<file path="src/rtl/msxbus_pkg.sv">
// Shared types and constants for the MSX bus transaction sequencer.
package msxbus_pkg;

    typedef enum logic [2:0] {
        ST_IDLE,
        ST_ADDR,
        ST_SETUP,
        ST_STROBE,
        ST_WAIT,
        ST_SAMPLE,
        ST_RELEASE,
        ST_DONE
    } state_t;

    // Bit positions of the control word driven while a0 = 1.
    localparam int RD_N    = 15;
    localparam int WR_N    = 14;
    localparam int MREQ_N  = 13;
    localparam int IORQ_N  = 12;
    localparam int SLOT_HI = 11;
    localparam int SLOT_LO = 10;
    localparam int RESET_N = 9;
    localparam int M1_N    = 8;

    // Upper control byte with every active-low control negated (reset_n = 1).
    localparam logic [7:0] IDLE_CTRL = 8'hFF;

    typedef struct packed {
        logic        write;
        logic        io;
        logic [1:0]  slot;
        logic        m1;
        logic [15:0] addr;
        logic [7:0]  wdata;
    } req_t;

    function automatic int max_of3(input int a, input int b, input int c);
        int m;
        m = (a > b) ? a : b;
        return (m > c) ? m : c;
    endfunction

endpackage

</file>
<file path="src/rtl/msxbus_ctrlword.sv">
// Packs the latched request and current phase into the cs/a0/md word seen by
// the bus I/O block, which samples it on the falling edge after it settles.
module msxbus_ctrlword
    import msxbus_pkg::*;
(
    input  state_t      state,
    input  req_t        req,
    output logic        cs,
    output logic        a0,
    output logic [15:0] md_out,
    output logic        md_oe
);

    logic [15:0] ctrl_word;

    always_comb begin
        // NOTE: every output gets a default before the case so no path infers a latch.
        cs     = 1'b1;
        a0     = 1'b0;
        md_out = '0;
        md_oe  = 1'b0;

        ctrl_word                  = {IDLE_CTRL, (req.write ? req.wdata : 8'h00)};
        ctrl_word[MREQ_N]          = req.io;
        ctrl_word[IORQ_N]          = ~req.io;
        ctrl_word[SLOT_HI:SLOT_LO] = req.slot;
        ctrl_word[M1_N]            = ~(req.m1 & ~req.write);

        case (state)
            ST_ADDR: begin
                // Full address goes out, so the low byte is driven too.
                cs     = 1'b0;
                md_out = req.addr;
                md_oe  = 1'b1;
            end
            ST_SETUP, ST_RELEASE: begin
                cs     = 1'b0;
                a0     = 1'b1;
                md_out = ctrl_word;
                md_oe  = req.write;
            end
            ST_STROBE, ST_WAIT, ST_SAMPLE: begin
                cs     = 1'b0;
                a0     = 1'b1;
                md_out = ctrl_word;
                md_out[req.write ? WR_N : RD_N] = 1'b0;
                md_oe  = req.write;
            end
            ST_DONE: begin
                a0     = 1'b1;
                md_out = {IDLE_CTRL, 8'h00};
            end
            default: ;
        endcase
    end

endmodule

</file>
<file path="src/rtl/msxbus_sequencer.sv">
// Host-side MSX bus transaction sequencer: one request at a time, walked through
// address, setup, strobe, wait-extension, sample and release phases.
module msxbus_sequencer
    import msxbus_pkg::*;
#(
    parameter int STROBE_CYCLES = 4,
    parameter int SETUP_CYCLES  = 2,
    parameter int WAIT_TIMEOUT  = 1023
) (
    input  logic        clk,
    input  logic        reset_n,
    input  logic        req_valid,
    output logic        req_ready,
    input  logic        req_write,
    input  logic        req_io,
    input  logic [1:0]  req_slot,
    input  logic        req_m1,
    input  logic [15:0] req_addr,
    input  logic [7:0]  req_wdata,
    output logic        rsp_valid,
    output logic [7:0]  rsp_rdata,
    output logic        rsp_err,
    output logic        cs,
    output logic        a0,
    output logic [15:0] md_out,
    output logic        md_oe,
    input  logic [7:0]  md_in,
    input  logic        rwait
);

    localparam int CNT_W = $clog2(max_of3(STROBE_CYCLES, SETUP_CYCLES, WAIT_TIMEOUT)) + 1;

    localparam logic [CNT_W-1:0] SETUP_LAST  = CNT_W'(SETUP_CYCLES - 1);
    localparam logic [CNT_W-1:0] STROBE_LAST = CNT_W'(STROBE_CYCLES - 1);
    localparam logic [CNT_W-1:0] WAIT_LAST   = CNT_W'(WAIT_TIMEOUT - 1);
    localparam logic [CNT_W-1:0] CNT_ONE     = CNT_W'(1);

    state_t           state;
    req_t             req_q;
    logic [CNT_W-1:0] cnt;
    logic             err_q;
    logic [7:0]       rdata_q;

    always_ff @(posedge clk) begin
        // NOTE: all state here uses non-blocking assignment so every register sees
        // pre-edge values; later assignments in the same pass override earlier ones.
        if (!reset_n) begin
            state     <= ST_IDLE;
            req_q     <= '0;
            cnt       <= '0;
            err_q     <= 1'b0;
            rdata_q   <= 8'hFF;
            req_ready <= 1'b0;
            rsp_valid <= 1'b0;
            rsp_err   <= 1'b0;
            rsp_rdata <= 8'hFF;
        end else begin
            rsp_valid <= 1'b0;
            case (state)
                ST_IDLE: begin
                    req_ready <= 1'b1;
                    if (req_valid && req_ready) begin
                        req_q <= '{write: req_write, io: req_io, slot: req_slot,
                                   m1: req_m1, addr: req_addr, wdata: req_wdata};
                        req_ready <= 1'b0;
                        err_q     <= 1'b0;
                        rdata_q   <= 8'hFF;
                        cnt       <= '0;
                        state     <= ST_ADDR;
                    end
                end
                ST_ADDR: state <= ST_SETUP;
                ST_SETUP: begin
                    if (cnt == SETUP_LAST) begin
                        cnt   <= '0;
                        state <= ST_STROBE;
                    end else begin
                        cnt <= cnt + CNT_ONE;
                    end
                end
                ST_STROBE: begin
                    if (cnt == STROBE_LAST) begin
                        cnt   <= '0;
                        state <= ST_WAIT;
                    end else begin
                        cnt <= cnt + CNT_ONE;
                    end
                end
                ST_WAIT: begin
                    // rwait is only looked at here; the counter saturates into an abort.
                    if (rwait) begin
                        state <= ST_SAMPLE;
                    end else if (cnt == WAIT_LAST) begin
                        err_q <= 1'b1;
                        state <= ST_RELEASE;
                    end else begin
                        cnt <= cnt + CNT_ONE;
                    end
                end
                ST_SAMPLE: begin
                    if (!req_q.write) rdata_q <= md_in;
                    state <= ST_RELEASE;
                end
                ST_RELEASE: begin
                    rsp_valid <= 1'b1;
                    rsp_err   <= err_q;
                    rsp_rdata <= rdata_q;
                    state     <= ST_DONE;
                end
                ST_DONE: begin
                    req_ready <= 1'b1;
                    state     <= ST_IDLE;
                end
                default: state <= ST_IDLE;
            endcase
        end
    end

    msxbus_ctrlword u_ctrlword (
        .state  (state),
        .req    (req_q),
        .cs     (cs),
        .a0     (a0),
        .md_out (md_out),
        .md_oe  (md_oe)
    );

endmodule

</file>
<file path="config.mk">
export PLATFORM = asap7
export DESIGN_NAME = msxbus_sequencer
export DESIGN_NICKNAME = d
export VERILOG_FILES = /design/src/rtl/msxbus_pkg.sv /design/src/rtl/msxbus_ctrlword.sv /design/src/rtl/msxbus_sequencer.sv
export SDC_FILE = /design/constraint.sdc
export NUM_CORES = 1
export LEC_CHECK = 0
export BUFFER_PORTS_ARGS = -buffer_cell BUFx2_ASAP7_75t_R
export CAP_MARGIN = 10
export CORE_ASPECT_RATIO = 1.25
export CORE_MARGIN = 1.2
export CORE_UTILIZATION = 30
export CORNER = TC
export DETAILED_ROUTE_END_ITERATION = 10
export PLACE_DENSITY = 0.57
export SLEW_MARGIN = 10
export SYNTH_ARGS = -nofsm -noshare
export SYNTH_HDL_FRONTEND = slang
export SYNTH_SLANG_ARGS = --single-unit
</file>
<file path="constraint.sdc">
# times in ps, capacitances in fF
create_clock -name clk -period 540 [get_ports clk]
set_input_delay 54 -clock clk [delete_from_list [all_inputs] [get_ports clk]]
set_output_delay 54 -clock clk [all_outputs]
set_load 5 [all_outputs]
</file>
Yosys cells after proc, flatten, opt, wreduce, memory -nomap -nowiden
Cells that the tools add are included.

Register bits: 63. Input port bits: 41. Logic and storage cells: 88.

Add/sub/neg operators: 1. Order comparisons: 2. Equal/unequal tests: 18. Muxes and demuxes: 30. Bitwise operators: 6. Reduce and logical (&&, ||, !) cells: 17.

Operator list (number): $pmux 16 s4 (1); $mux 11 (5); $pmux 11 s4 (1); $ge 32x1->1 const B (1); $lt 32x6->1 const B (1); $mux 8 (3); $pmux 3 s8 (1); $and 16x16->16 (1); $not 16->16 (1); $pmux 8 s2 (1); $mux 3 (5); $ne 2x2->1 const B (7); $eq 3x3->1 const B (4); $reduce_and 4->1 (3); $reduce_or 6->1 (2); $add 11x1->11 const B (1); $eq 11x1->1 const B (1); $eq 11x10->1 const B (1); $eq 11x2->1 const B (1); $mux 1 (9); $eq 3x2->1 const B (2); $pmux 1 s2 (3); $reduce_bool 2->1 (3); $reduce_or 5->1 (1); other kinds (12) (15).

Logic depth before layout (Yosys ltp)
Gate-level depths: netlist (run 1).

Depth after elaboration: 8. Gate-level depth with buffers: 7.

Modules after synthesis
Synthesis (run 1) repeated with hierarchy kept, for this count alone.

Cell total of the unflattened synthesis: 400. Area, all modules: 49.310 µm².

Modules (own cells, without submodules): msxbus_sequencer (instances 1, cells an instance 319, area an instance 41.028 µm²); msxbus_ctrlword (instances 1, cells an instance 81, area an instance 8.281 µm²).

Worst setup path after synthesis (run 1)
Ideal clock, no wire load.

Kind: reg-to-reg. From: register cnt[5]. To: register cnt[1]. Setup time: 20.5 ps. Arrival time: 288.0 ps. Slack: 231.5 ps. Cell stages (with the launch flop): 7. Buffers on the path: 0. Path through: DFFHQNx1 OR4x2 OR5x1 NOR2x2 OR2x6 OR3x1 AND5x2.

Cells in the longest elaborated chain, start to end: 3. Elaborated cells between the ends (all ways): 8. Classes of those cells: eq/ne (4); mux (3); reduce/logical (1).

Ends and longest elaborated chain: start: declaration (line msxbus_sequencer.sv:40) `logic [CNT_W-1:0] cnt;`; start signal: assignment (line msxbus_sequencer.sv:78) `cnt <= cnt + CNT_ONE;`; start signal: assignment (line msxbus_sequencer.sv:86) `cnt <= cnt + CNT_ONE;`; start signal: assignment (line msxbus_sequencer.sv:97) `cnt <= cnt + CNT_ONE;`; $eq 11x2->1 (tied with other cells) (line msxbus_sequencer.sv:82) `if (cnt == STROBE_LAST) begin`; $mux 11 (tied with other cells) (line msxbus_sequencer.sv:82); $pmux 11 s4 or $reduce_and 4->1 (tied branches).

Several ways; a longest one is shown, not always the timed one. A chain may end at the register's enable or synchronous reset.

Worst setup path after layout (run 1)
From: register state[1]. To: output port md_out[10].

Cells in the longest elaborated chain, start to end: 3. Elaborated cells between the ends (all ways): 10. Classes of those cells: eq/ne (7); mux (1); reduce/logical (2).

Ends and longest elaborated chain: start: declaration (line msxbus_sequencer.sv:38) `state_t state;`; start signal: assignment (line msxbus_sequencer.sv:48) `state <= ST_IDLE;`; start signal: assignment (line msxbus_sequencer.sv:69) `state <= ST_ADDR;`; start signal: assignment (line msxbus_sequencer.sv:72) `ST_ADDR: state <= ST_SETUP;`; $eq 3x2->1 or $eq 3x3->1 (tied branches) (line msxbus_ctrlword.sv:29) `case (state)`; $reduce_or 3->1 or $reduce_or 2->1 (tied branches); $pmux 16 s4 * (line msxbus_ctrlword.sv:29); end: declaration (line msxbus_sequencer.sv:25) `output logic [15:0] md_out,`.

Every way passes the cells marked *; elsewhere a longest branch is shown, timed or not.

==> results.py, run 1 <==
metrics = {
    "clock_tree": {
        "clk_latency_ps": 61,
        "clk_path_buf_depth": 2,
        "cts_root_buffer": "BUFx4",
        "cts_made_buffers": 9,
        "cts.sinks": 63,
        "clk_pin_slew_ps": 22,
        "cts_tree": "done",
        "holdBufCountCts": 0,
        "htreeDepth": 3,
        "cts_resized": 0,
        "cts_setup_buffers": 0,
    },
    "critical_path": {
        "arrival_ps": 384,
        "reg2reg_from": "state[1]$_SDFFE_PN0P_",
        "crit_slowest_cell": "DFFHQNx1",
        "reg2regPathDepth": 8,
        "timing.rr.end": "rdata_q[6]$_SDFFE_PN1P_",
        "crit_path_end_kind": "output port",
        "rrSetupSlack_ps": 144,
        "start_kind": "flip-flop",
        "path_class": "flip-flop to output port",
        "crit_cells": 5,
        "cp_slowest_stage_delay_ps": 99,
        "crit_path_start": "state[1]$_SDFFE_PN0P_",
        "crit_fanout": 13,
        "crit_family": "simple AND/OR/NAND/NOR gates",
        "critPathBufInv": 2,
        "path_cells": "AND2x4, NAND2x1, OA222x2, INVx1, BUFx2",
        "required_ps": 486,
    },
    "timing": {
        "period_share_pct": 81.2,
        "slew_violations": 0,
        "tightest_slew_ps": 238,
        "finalSetupTns_ps": 0,
        "hold_viol": 0,
        "period_needed_ps": 438,
        "rsz0062_at_grt": "false",
        "finalClockSkew_ps": 3.61,
        "fin_ws_ps": 102,
        "fmaxAchievable_mhz": 2280,
        "slew_headroom_pct": 25.7,
        "setup_viol": 0,
        "holdWs_ps": 22.0,
    },
    "power_and_ir_drop": {
        "vdd_drop_max_mv": 2.23,
        "power_frac_comb_pct": 40.4,
        "fin_total_pwr_mw": 0.527,
        "p_clk_share_pct": 21.0,
        "intPower_mw": 0.332,
        "power.density_mw_per_mm2": 9970,
        "seqPwrFrac_pct": 38.6,
        "switching_share_pct": 37.1,
        "leakage_nw": 47.9,
        "power.net_switching_mw": 0.196,
    },
    "synthesis": {
        "syn_area_um2": 44.6,
        "syn_area_per_cell_um2": 0.133,
        "async_reset_ff_share_pct": 0,
        "yosysSeqAreaShare_pct": 41.2,
        "yosysWarnings": 1,
        "synthTopCellsByArea": "DFFHQNx1, NAND2x1, OA211x2, INVx1, AND2x2",
        "synth_nets": 377,
        "postSynthCellCount": 336,
        "ys_ff_latch": 63,
        "synth_top_area_cell": "DFFHQNx1",
        "yosysTopAreaCellShare_pct": 41.2,
        "synth_cell_types": 37,
        "synth_ff_type": "DFFHQNx1",
    },
    "hold_path": {
        "worstHoldStart": "req_addr[6]",
        "min_to": "req_q[14]$_SDFFE_PN0P_",
        "hold_path_class": "primary input to flip-flop",
        "hold_depth": 2,
    },
    "layout": {
        "fin_util_pct": 36.8,
        "register_area_um2": 18.4,
        "final_cell_area_um2": 52.9,
        "antennaDiodeCount": 0,
        "fill_cells": 740,
        "num-nets-final": 440,
        "multi_input_comb_area_um2": 22.9,
        "drive_gt1_share_pct": 42.8,
        "final_cells": 502,
        "final_cell_mix": "BUFx2, DFFHQNx1, NAND2x1",
        "syn2layout_area_growth_pct": 18.6,
        "final_common_cell": "BUFx2",
    },
    "detailed_routing": {
        "finalWirelength_um": 918,
        "wl_per_cell_um": 1.83,
        "drtAntennaViolNets": 0,
        "vias": 3069,
        "drt_iter0_markers": 94,
        "post-route-drc-count": 0,
        "first_pass_iters": 4,
        "vias_per_cell": 6.11,
    },
    "outcome": {
        "outcome": "finished clean",
    },
    "die": {
        "fp.coreArea_um2": 144,
        "fp.dieArea_um2": 213,
        "io_pins": 71,
        "chipHeight_um": 16.0,
        "die_w_um": 13.3,
        "fp-row-count": 49,
        "start_util_pct": 31.0,
    },
    "grt": {
        "grt_max_degree": 58,
        "overflow": 0,
        "grt_pass1_wl_mm": 1.47,
        "grt_pass1_vias": 2979,
        "grt_util_all_layers_pct": 5.31,
    },
    "place": {
        "placedCellCount": 486,
        "dp_slack_ps": 155,
        "portBuffers": 70,
        "place_area_um2": 51.0,
        "gp_congestion": 0.532,
        "dp.final_hpwl_um": 681,
    },
    "job": {
        "drv_cap": 0,
    },
}
==> cell type report <==
class	count	share of cell area [%]
multi-input combinational	217	43.2
sequential	63	34.7
timing repair buffer	72	10.1
tap	98	5.40
clock buffer	15	3.39
inverter	36	3.01
clock inverter	1	0.138
==> worst max path at each step <==
stage,end,slack [ps]
5_1_grt,md_out[10],87
3_3_place_gp,rdata_q[5]$_SDFFE_PN1P_,160
3_5_place_dp,rdata_q[5]$_SDFFE_PN1P_,155
4_1_cts,md_out[10],101
6_report,md_out[10],102
2_1_floorplan,cnt[1]$_SDFFE_PN0P_,231
==> cell families after synthesis <==
group	Yosys count	share of synthesized area [%]
DFF	63	41.2
and+or+nand+nor	123	26.2
xor gates and xnor gates	3	1.08
buffers and inverters	56	7.52
AOI/OAI and AO/OA	91	24.0
==> cell usage after synthesis, drive strengths merged, types with 5 or more instances <==
master	number
BUF	20
NOR2	6
DFFHQN	63
OA211	34
AND3	11
OA21	11
AND2	17
NAND2	59
INV	36
OR2	8
OR4	5
AO21	14
OAI21	10
OR3	8
AO22	8
OAI22	9
==> registers in the layout, indices dropped and copies added, names as in the netlist, 3 cells and up <==
register   cells
rdata_q        8
rsp_rdata      8
req_q         29
state          3
cnt           11
==> routing by layer <==
layer / GRT usage, % / vias to the layer above / wire length (µm)
M7: 0 / - / 0
M6: 0 / 0 / 0
M5: 1.58 / 0 / 32
M4: 3.52 / 34 / 99
M3: 10.1 / 133 / 427
M2: 10.9 / 1618 / 358
M1: - / 1284 / -
==> power groups by stage <==
stage	Clock (mW)	Combinational (mW)	Sequential, mW
after detailed placement	0	0.214	0.210
after global routing	0.117	0.225	0.206
after floorplan	0	0.188	0.203
after CTS	0.112	0.215	0.204
final	0.111	0.213	0.204
after global placement	0	0.214	0.210
(Power assumes the default switching activity.)
==> run 2, diff against run 1 <==
Settings changed: ABC_AREA set to 1, PLACE_DENSITY 0.57 to 0.59.
Clock period 540 ps to 369 ps, I/O delays scaled along.
==> results.py, run 2 <==
metrics = {
    "timing": {
        "period_share_pct": 96.2,
        "tightest_slew_ps": 146,
        "finalClockSkew_ps": 4.08,
        "fmaxAchievable_mhz": 2820,
        "rsz0062_at_grt": "false",
        "finalSetupTns_ps": 0,
        "hold_viol": 0,
        "setup_viol": 0,
        "slew_headroom_pct": 54.4,
        "period_needed_ps": 355,
        "slew_violations": 0,
    },
    "synthesis": {
        "synth_nets": 437,
        "synth_top_area_cell": "DFFHQNx1",
        "synth_cell_types": 27,
        "ys_top_cells_by_count": "INVx1, OA21x2, DFFHQNx1",
        "yosysTopAreaCellShare_pct": 38.5,
        "yosysMostFrequentCell": "INVx1",
        "yosysSeqAreaShare_pct": 38.5,
        "yosysWarnings": 1,
        "async_reset_ff_share_pct": 0,
        "postSynthCellCount": 396,
        "synth_ff_type": "DFFHQNx1",
        "syn_area_per_cell_um2": 0.120,
        "ys_ff_latch": 63,
        "syn_area_um2": 47.7,
        "synthTopCellsByArea": "DFFHQNx1, OA21x2, NAND2x1, INVx1, AO21x1",
    },
    "grt": {
        "grt_pass1_vias": 3525,
        "overflow": 0,
        "grt_max_degree": 49,
        "grt_util_all_layers_pct": 5.43,
        "grt_pass1_wl_mm": 1.57,
    },
    "detailed_routing": {
        "drtAntennaViolNets": 0,
        "vias": 3597,
        "finalWirelength_um": 988,
        "first_pass_iters": 4,
        "post-route-drc-count": 0,
        "m2Wirelength_um": 378,
        "wl_per_cell_um": 1.64,
        "route.m3.wl_um": 472,
        "vias_per_cell": 5.99,
        "wl_m4_um": 85,
        "drt_iter0_markers": 72,
    },
    "critical_path": {
        "crit_family": "flip-flops",
        "crit_path_end_kind": "output port",
        "cp_slowest_stage_delay_ps": 90,
        "crit_fanout": 12,
        "start_kind": "flip-flop",
        "reg2regPathDepth": 7,
        "crit_cells": 5,
        "arrival_ps": 318,
        "path_class": "flip-flop to output port",
        "worstSetupEndpoint": "md_out[4]",
        "critPathBufInv": 2,
        "required_ps": 332,
        "crit_path_start": "state[0]$_SDFFE_PN0P_",
        "crit_slowest_cell": "DFFHQNx1",
        "timing.rr.end": "cnt[1]$_SDFFE_PN0P_",
        "rrSetupSlack_ps": 71,
        "path_cells": "NOR2x1, OA21x2, INVx1, AO32x1, BUFx2",
        "reg2reg_from": "state[0]$_SDFFE_PN0P_",
    },
    "outcome": {
        "outcome": "finished clean",
    },
    "layout": {
        "antennaDiodeCount": 0,
        "final_common_cell": "BUFx2",
        "final_cells": 601,
        "syn2layout_area_growth_pct": 22.7,
        "drive_gt1_share_pct": 43.5,
        "largest_reg_flops": 29,
        "largestRegisters": "req_q x29, cnt x11",
        "num-nets-final": 535,
        "final_cell_mix": "BUFx2, INVx1, OA21x2",
        "top_register": "req_q",
    },
    "hold_path": {
        "hold_depth": 4,
        "hold_path_class": "primary input to flip-flop",
        "worstHoldStart": "md_in[3]",
    },
    "die": {
        "start_util_pct": 30.8,
        "fp-row-count": 51,
        "die_w_um": 13.7,
        "io_pins": 71,
        "fp.coreArea_um2": 155,
        "fp.dieArea_um2": 226,
        "chipHeight_um": 16.5,
    },
    "power_and_ir_drop": {
        "p_clk_share_pct": 20.4,
        "intPower_mw": 0.441,
        "power.density_mw_per_mm2": 12200,
        "switching_share_pct": 38.1,
        "power.net_switching_mw": 0.272,
        "vdd_drop_max_mv": 4.85,
        "leakage_nw": 53.9,
        "seqPwrFrac_pct": 38.5,
        "power_frac_comb_pct": 41.1,
    },
    "clock_tree": {
        "cts.sinks": 63,
        "clk_pin_slew_ps": 23,
        "clk_path_buf_depth": 2,
        "cts_tree": "done",
        "htreeDepth": 3,
        "clk_latency_ps": 63,
        "cts_root_buffer": "BUFx4",
        "cts_made_buffers": 9,
    },
    "place": {
        "placedCellCount": 552,
        "dp.final_hpwl_um": 723,
        "gp_congestion": 0.559,
        "portBuffers": 70,
    },
    "job": {
        "drv_cap": 0,
    },
}
run 2: changes by cell type after synthesis, sizes merged, moves of 7 or more:
cell	previous run	this run
NAND2	59	40
INV	36	75
AO21	14	28
OAI22	9	0
OA21	11	66
AOI21	1	15
OR2	8	1
OA211	34	0
NOR2	6	28
AO32	0	8
run 2: final cells by class:
type	count	area, µm²
Clock buffer	10	1.12
Clock inverter	6	0.525
Fill cell	768	96.2
Inverter	75	3.41
Multi-Input combinational cell	238	24.2
Sequential cell	63	18.4
Tap cell	102	2.97
Timing Repair Buffer	107	7.93
run 2: through the flow:
stage	hold slack (ps)	setup WS, ps	util, %	total power, mW	cell area [µm²]
global placement	64.4	68.3	35.1	0.565	54.4
global route	6.15	3.40	37.8	0.740	58.5
finish	9.22	14.0	37.8	0.714	58.5
CTS	7.30	6.84	37.5	0.714	58.1
detailed placement	64.3	61.8	35.1	0.567	54.4
floorplan	47.7	112	-	0.532	47.7
run 2: repair_timing:
action	4_1_cts	5_1_grt
cloned	0	0
hold endpoints to repair	28	0
hold buffers	28	0
setup buffers	0	5
setup endpoints to repair	13	11
gates resized for setup	2	0
run 2: power groups by stage:
| stage | clock (mW) | combinational (mW) | sequential (mW) |
|---|---|---|---|
| after CTS | 0.149 | 0.288 | 0.276 |
| after floorplan | 0 | 0.254 | 0.278 |
| after global placement | 0 | 0.280 | 0.285 |
| after global routing | 0.154 | 0.309 | 0.277 |
| after detailed placement | 0 | 0.282 | 0.285 |
| final | 0.146 | 0.293 | 0.275 |
run 2: cell families after synthesis:
| kind of cell | after synthesis | share of synthesized area, % |
|---|---|---|
| AOI/OAI and AO/OA | 144 | 32.0 |
| buffers and inverters | 95 | 10.8 |
| and+or+nand+nor | 94 | 18.6 |
| DFF | 63 | 38.5 |
run 2: per-layer routing:
| layer | vias to the layer above | GRT usage [%] | share of wire, % |
|---|---|---|---|
| M6 | 0 | 0 | 0 |
| M4 | 50 | 2.06 | 8.6 |
| M2 | 1876 | 11.4 | 38 |
| M3 | 186 | 10.7 | 48 |
| M5 | 0 | 2.36 | 5.3 |
| M1 | 1485 | - | - |
| M7 | - | 0 | 0 |
run 2: worst register-to-register path: stages (launching register included):
cell and delay [ps]:
DFFHQNx1 90, INVx2 33, AO21x1 33, AOI21x1 16, OAI21x1 35, BUFx3 40, AO21x1 26, AOI21x1 13
run 2: how the worst min path moves through the flow:
stage,to,slack (ps)
after floorplan,req_q[0]$_SDFFE_PN0P_,48
after global placement,req_q[4]$_SDFFE_PN0P_,64
after detailed placement,req_q[8]$_SDFFE_PN0P_,64
after CTS,rdata_q[7]$_SDFFE_PN1P_,7
after global routing,rdata_q[7]$_SDFFE_PN1P_,6
final,rdata_q[3]$_SDFFE_PN1P_,9
==> run 3, diff against run 2 <==
Settings changed: CTS_CLUSTER_SIZE set to 14, REMOVE_ABC_BUFFERS set to 1, SLEW_MARGIN 10 to 20.
==> results.py, run 3 (synthesis gave the netlist of run 2 again) <==
metrics = {
    "die": {
        "fp.coreArea_um2": 155,
        "die_w_um": 13.7,
        "chipHeight_um": 16.5,
        "start_util_pct": 30.8,
        "fp-row-count": 51,
        "fp.dieArea_um2": 226,
        "io_pins": 71,
    },
    "power_and_ir_drop": {
        "power.net_switching_mw": 0.272,
        "power_frac_comb_pct": 41.6,
        "switching_share_pct": 38.8,
        "leakage_nw": 53.2,
        "p_clk_share_pct": 19.3,
        "intPower_mw": 0.430,
        "seqPwrFrac_pct": 39.1,
        "power.density_mw_per_mm2": 12100,
        "vdd_drop_max_mv": 4.94,
    },
    "critical_path": {
        "required_ps": 332,
        "path_class": "flip-flop to output port",
        "crit_slowest_cell": "DFFHQNx2",
        "arrival_ps": 306,
        "reg2regPathDepth": 5,
        "path_cells": "BUFx3, NAND2x1, OA21x2, INVx2, AO221x1, BUFx2",
        "start_kind": "flip-flop",
        "timing.rr.end": "req_q[22]$_SDFFE_PN0P_",
        "crit_path_start": "state[2]$_SDFFE_PN0P_",
        "crit_path_end_kind": "output port",
        "crit_fanout": 12,
        "rrSetupSlack_ps": 76,
        "reg2reg_from": "state[0]$_SDFFE_PN0P_",
        "cp_slowest_stage_delay_ps": 78,
    },
    "layout": {
        "multi_input_comb_area_um2": 24.2,
        "syn2layout_area_growth_pct": 21.9,
        "top_register": "req_q",
        "final_common_cell": "BUFx2",
        "antennaDiodeCount": 0,
        "largest_reg_flops": 29,
        "final_cell_mix": "BUFx2, INVx1, OA21x2",
        "num-nets-final": 532,
        "drive_gt1_share_pct": 43.5,
        "largestRegisters": "req_q x29, cnt x11",
        "register_area_um2": 18.4,
        "fill_cells": 778,
        "final_cell_area_um2": 58.1,
    },
    "clock_tree": {
        "cts.sinks": 63,
        "cts_tree": "done",
        "clk_latency_ps": 63,
        "htreeDepth": 3,
        "cts_made_buffers": 9,
        "cts_root_buffer": "BUFx4",
        "clk_path_buf_depth": 2,
        "clk_pin_slew_ps": 26,
    },
    "timing": {
        "slew_headroom_pct": 60.8,
        "period_needed_ps": 343,
        "finalSetupTns_ps": 0,
        "tightest_slew_ps": 125,
        "fin_ws_ps": 26.1,
        "holdWs_ps": 4.38,
        "hold_viol": 0,
        "fmaxAchievable_mhz": 2920,
        "period_share_pct": 92.9,
        "finalClockSkew_ps": 3.96,
        "slew_violations": 0,
        "setup_viol": 0,
        "rsz0062_at_grt": "false",
    },
    "detailed_routing": {
        "drt_iter0_markers": 47,
        "drtAntennaViolNets": 0,
        "wl_m4_um": 72,
        "wl_per_cell_um": 1.64,
        "finalWirelength_um": 979,
        "vias_per_cell": 5.99,
        "m2Wirelength_um": 376,
        "first_pass_iters": 3,
        "vias": 3584,
        "route.m3.wl_um": 481,
        "post-route-drc-count": 0,
    },
    "grt": {
        "grt_pass1_vias": 3504,
        "grt_util_all_layers_pct": 5.48,
        "overflow": 0,
        "grt_pass1_wl_mm": 1.58,
        "grt_max_degree": 35,
    },
    "hold_path": {
        "worstHoldStart": "md_in[0]",
        "min_to": "rdata_q[0]$_SDFFE_PN1P_",
        "hold_depth": 4,
        "hold_path_class": "primary input to flip-flop",
    },
    "place": {
        "portBuffers": 70,
        "gp_congestion": 0.535,
        "dp_slack_ps": 63.8,
        "place_area_um2": 54.4,
        "dp.final_hpwl_um": 742,
    },
    "job": {
        "drv_cap": 0,
    },
    "outcome": {
        "outcome": "finished clean",
    },
}
-- run 3: changes by cell type in the layout (fill, tap and decap cells not counted) --
| cell | delta |
|---|---|
| INVx5 | -2 |
| BUFx3 | -3 |
| INVx6 | +1 |
| INVx1 | -1 |
| DFFHQNx2 | +1 |
| INVx3 | +2 |
| DFFHQNx1 | -1 |
| INVx2 | +1 |
| BUFx10 | -1 |
-- run 3: repair_timing --
action                     in CTS  in global routing
setup buffers                   0                  2
resized for setup               1                  3
hold endpoints to repair       28                  0
hold buffers                   28                  0
setup endpoints to repair      11                 15
-- run 3: per-stage QoR --
| stage | util, % | std cells | total power, mW |
|---|---|---|---|
| 6_report | 37.6 | 598 | 0.702 |
| 5_1_grt | 37.6 | 598 | 0.726 |
| 4_1_cts | 37.4 | 596 | 0.701 |
| 3_5_place_dp | 35.1 | 552 | 0.566 |
| 3_3_place_gp | 35.1 | 552 | 0.564 |
| 2_1_floorplan | - | 376 | 0.508 |
-- run 3: cell type report --
cell class | count | area share [%]
clock buffer | 9 | 1.58
clock inverter | 7 | 1.00
timing repair buffer | 104 | 13.2
inverter | 75 | 5.89
multi-input combinational | 238 | 41.6
tap | 102 | 5.12
sequential | 63 | 31.7
-- run 3: per-layer routing --
layer / vias to the layer above / GRT usage [%] / part of all wire, %
M2: 1896 / 11.5 / 38
M4: 52 / 1.90 / 7.4
M3: 157 / 11.0 / 49
M7: - / 0 / 0
M5: 0 / 2.26 / 4.9
M1: 1479 / - / -
M6: 0 / 0 / 0
-- run 3: power groups by stage --
stage / Combinational, mW / Sequential, mW / Clock [mW]
4_1_cts: 0.287 / 0.276 / 0.139
3_5_place_dp: 0.281 / 0.285 / 0
2_1_floorplan: 0.225 / 0.283 / 0
6_report: 0.292 / 0.274 / 0.136
3_3_place_gp: 0.279 / 0.285 / 0
5_1_grt: 0.306 / 0.276 / 0.145
-- run 3: worst max path at each step --
stage | to | slack, ps | cells after the start
floorplan | req_q[22]$_SDFFE_PN0P_ | 25 | 5
global placement | md_out[8] | 70 | 6
detailed placement | md_out[8] | 64 | 6
CTS | md_out[14] | 6 | 5
global route | md_out[15] | 11 | 5
finish | md_out[8] | 26 | 6
-- run 3: critical path: cells and delay by family (launching register included) --
family | cells | cell delay [ps]
AO/OA/AOI/OAI | 2 | 62
AND/OR/NAND/NOR | 1 | 23
buffers and inverters | 3 | 77
flip-flops | 1 | 78
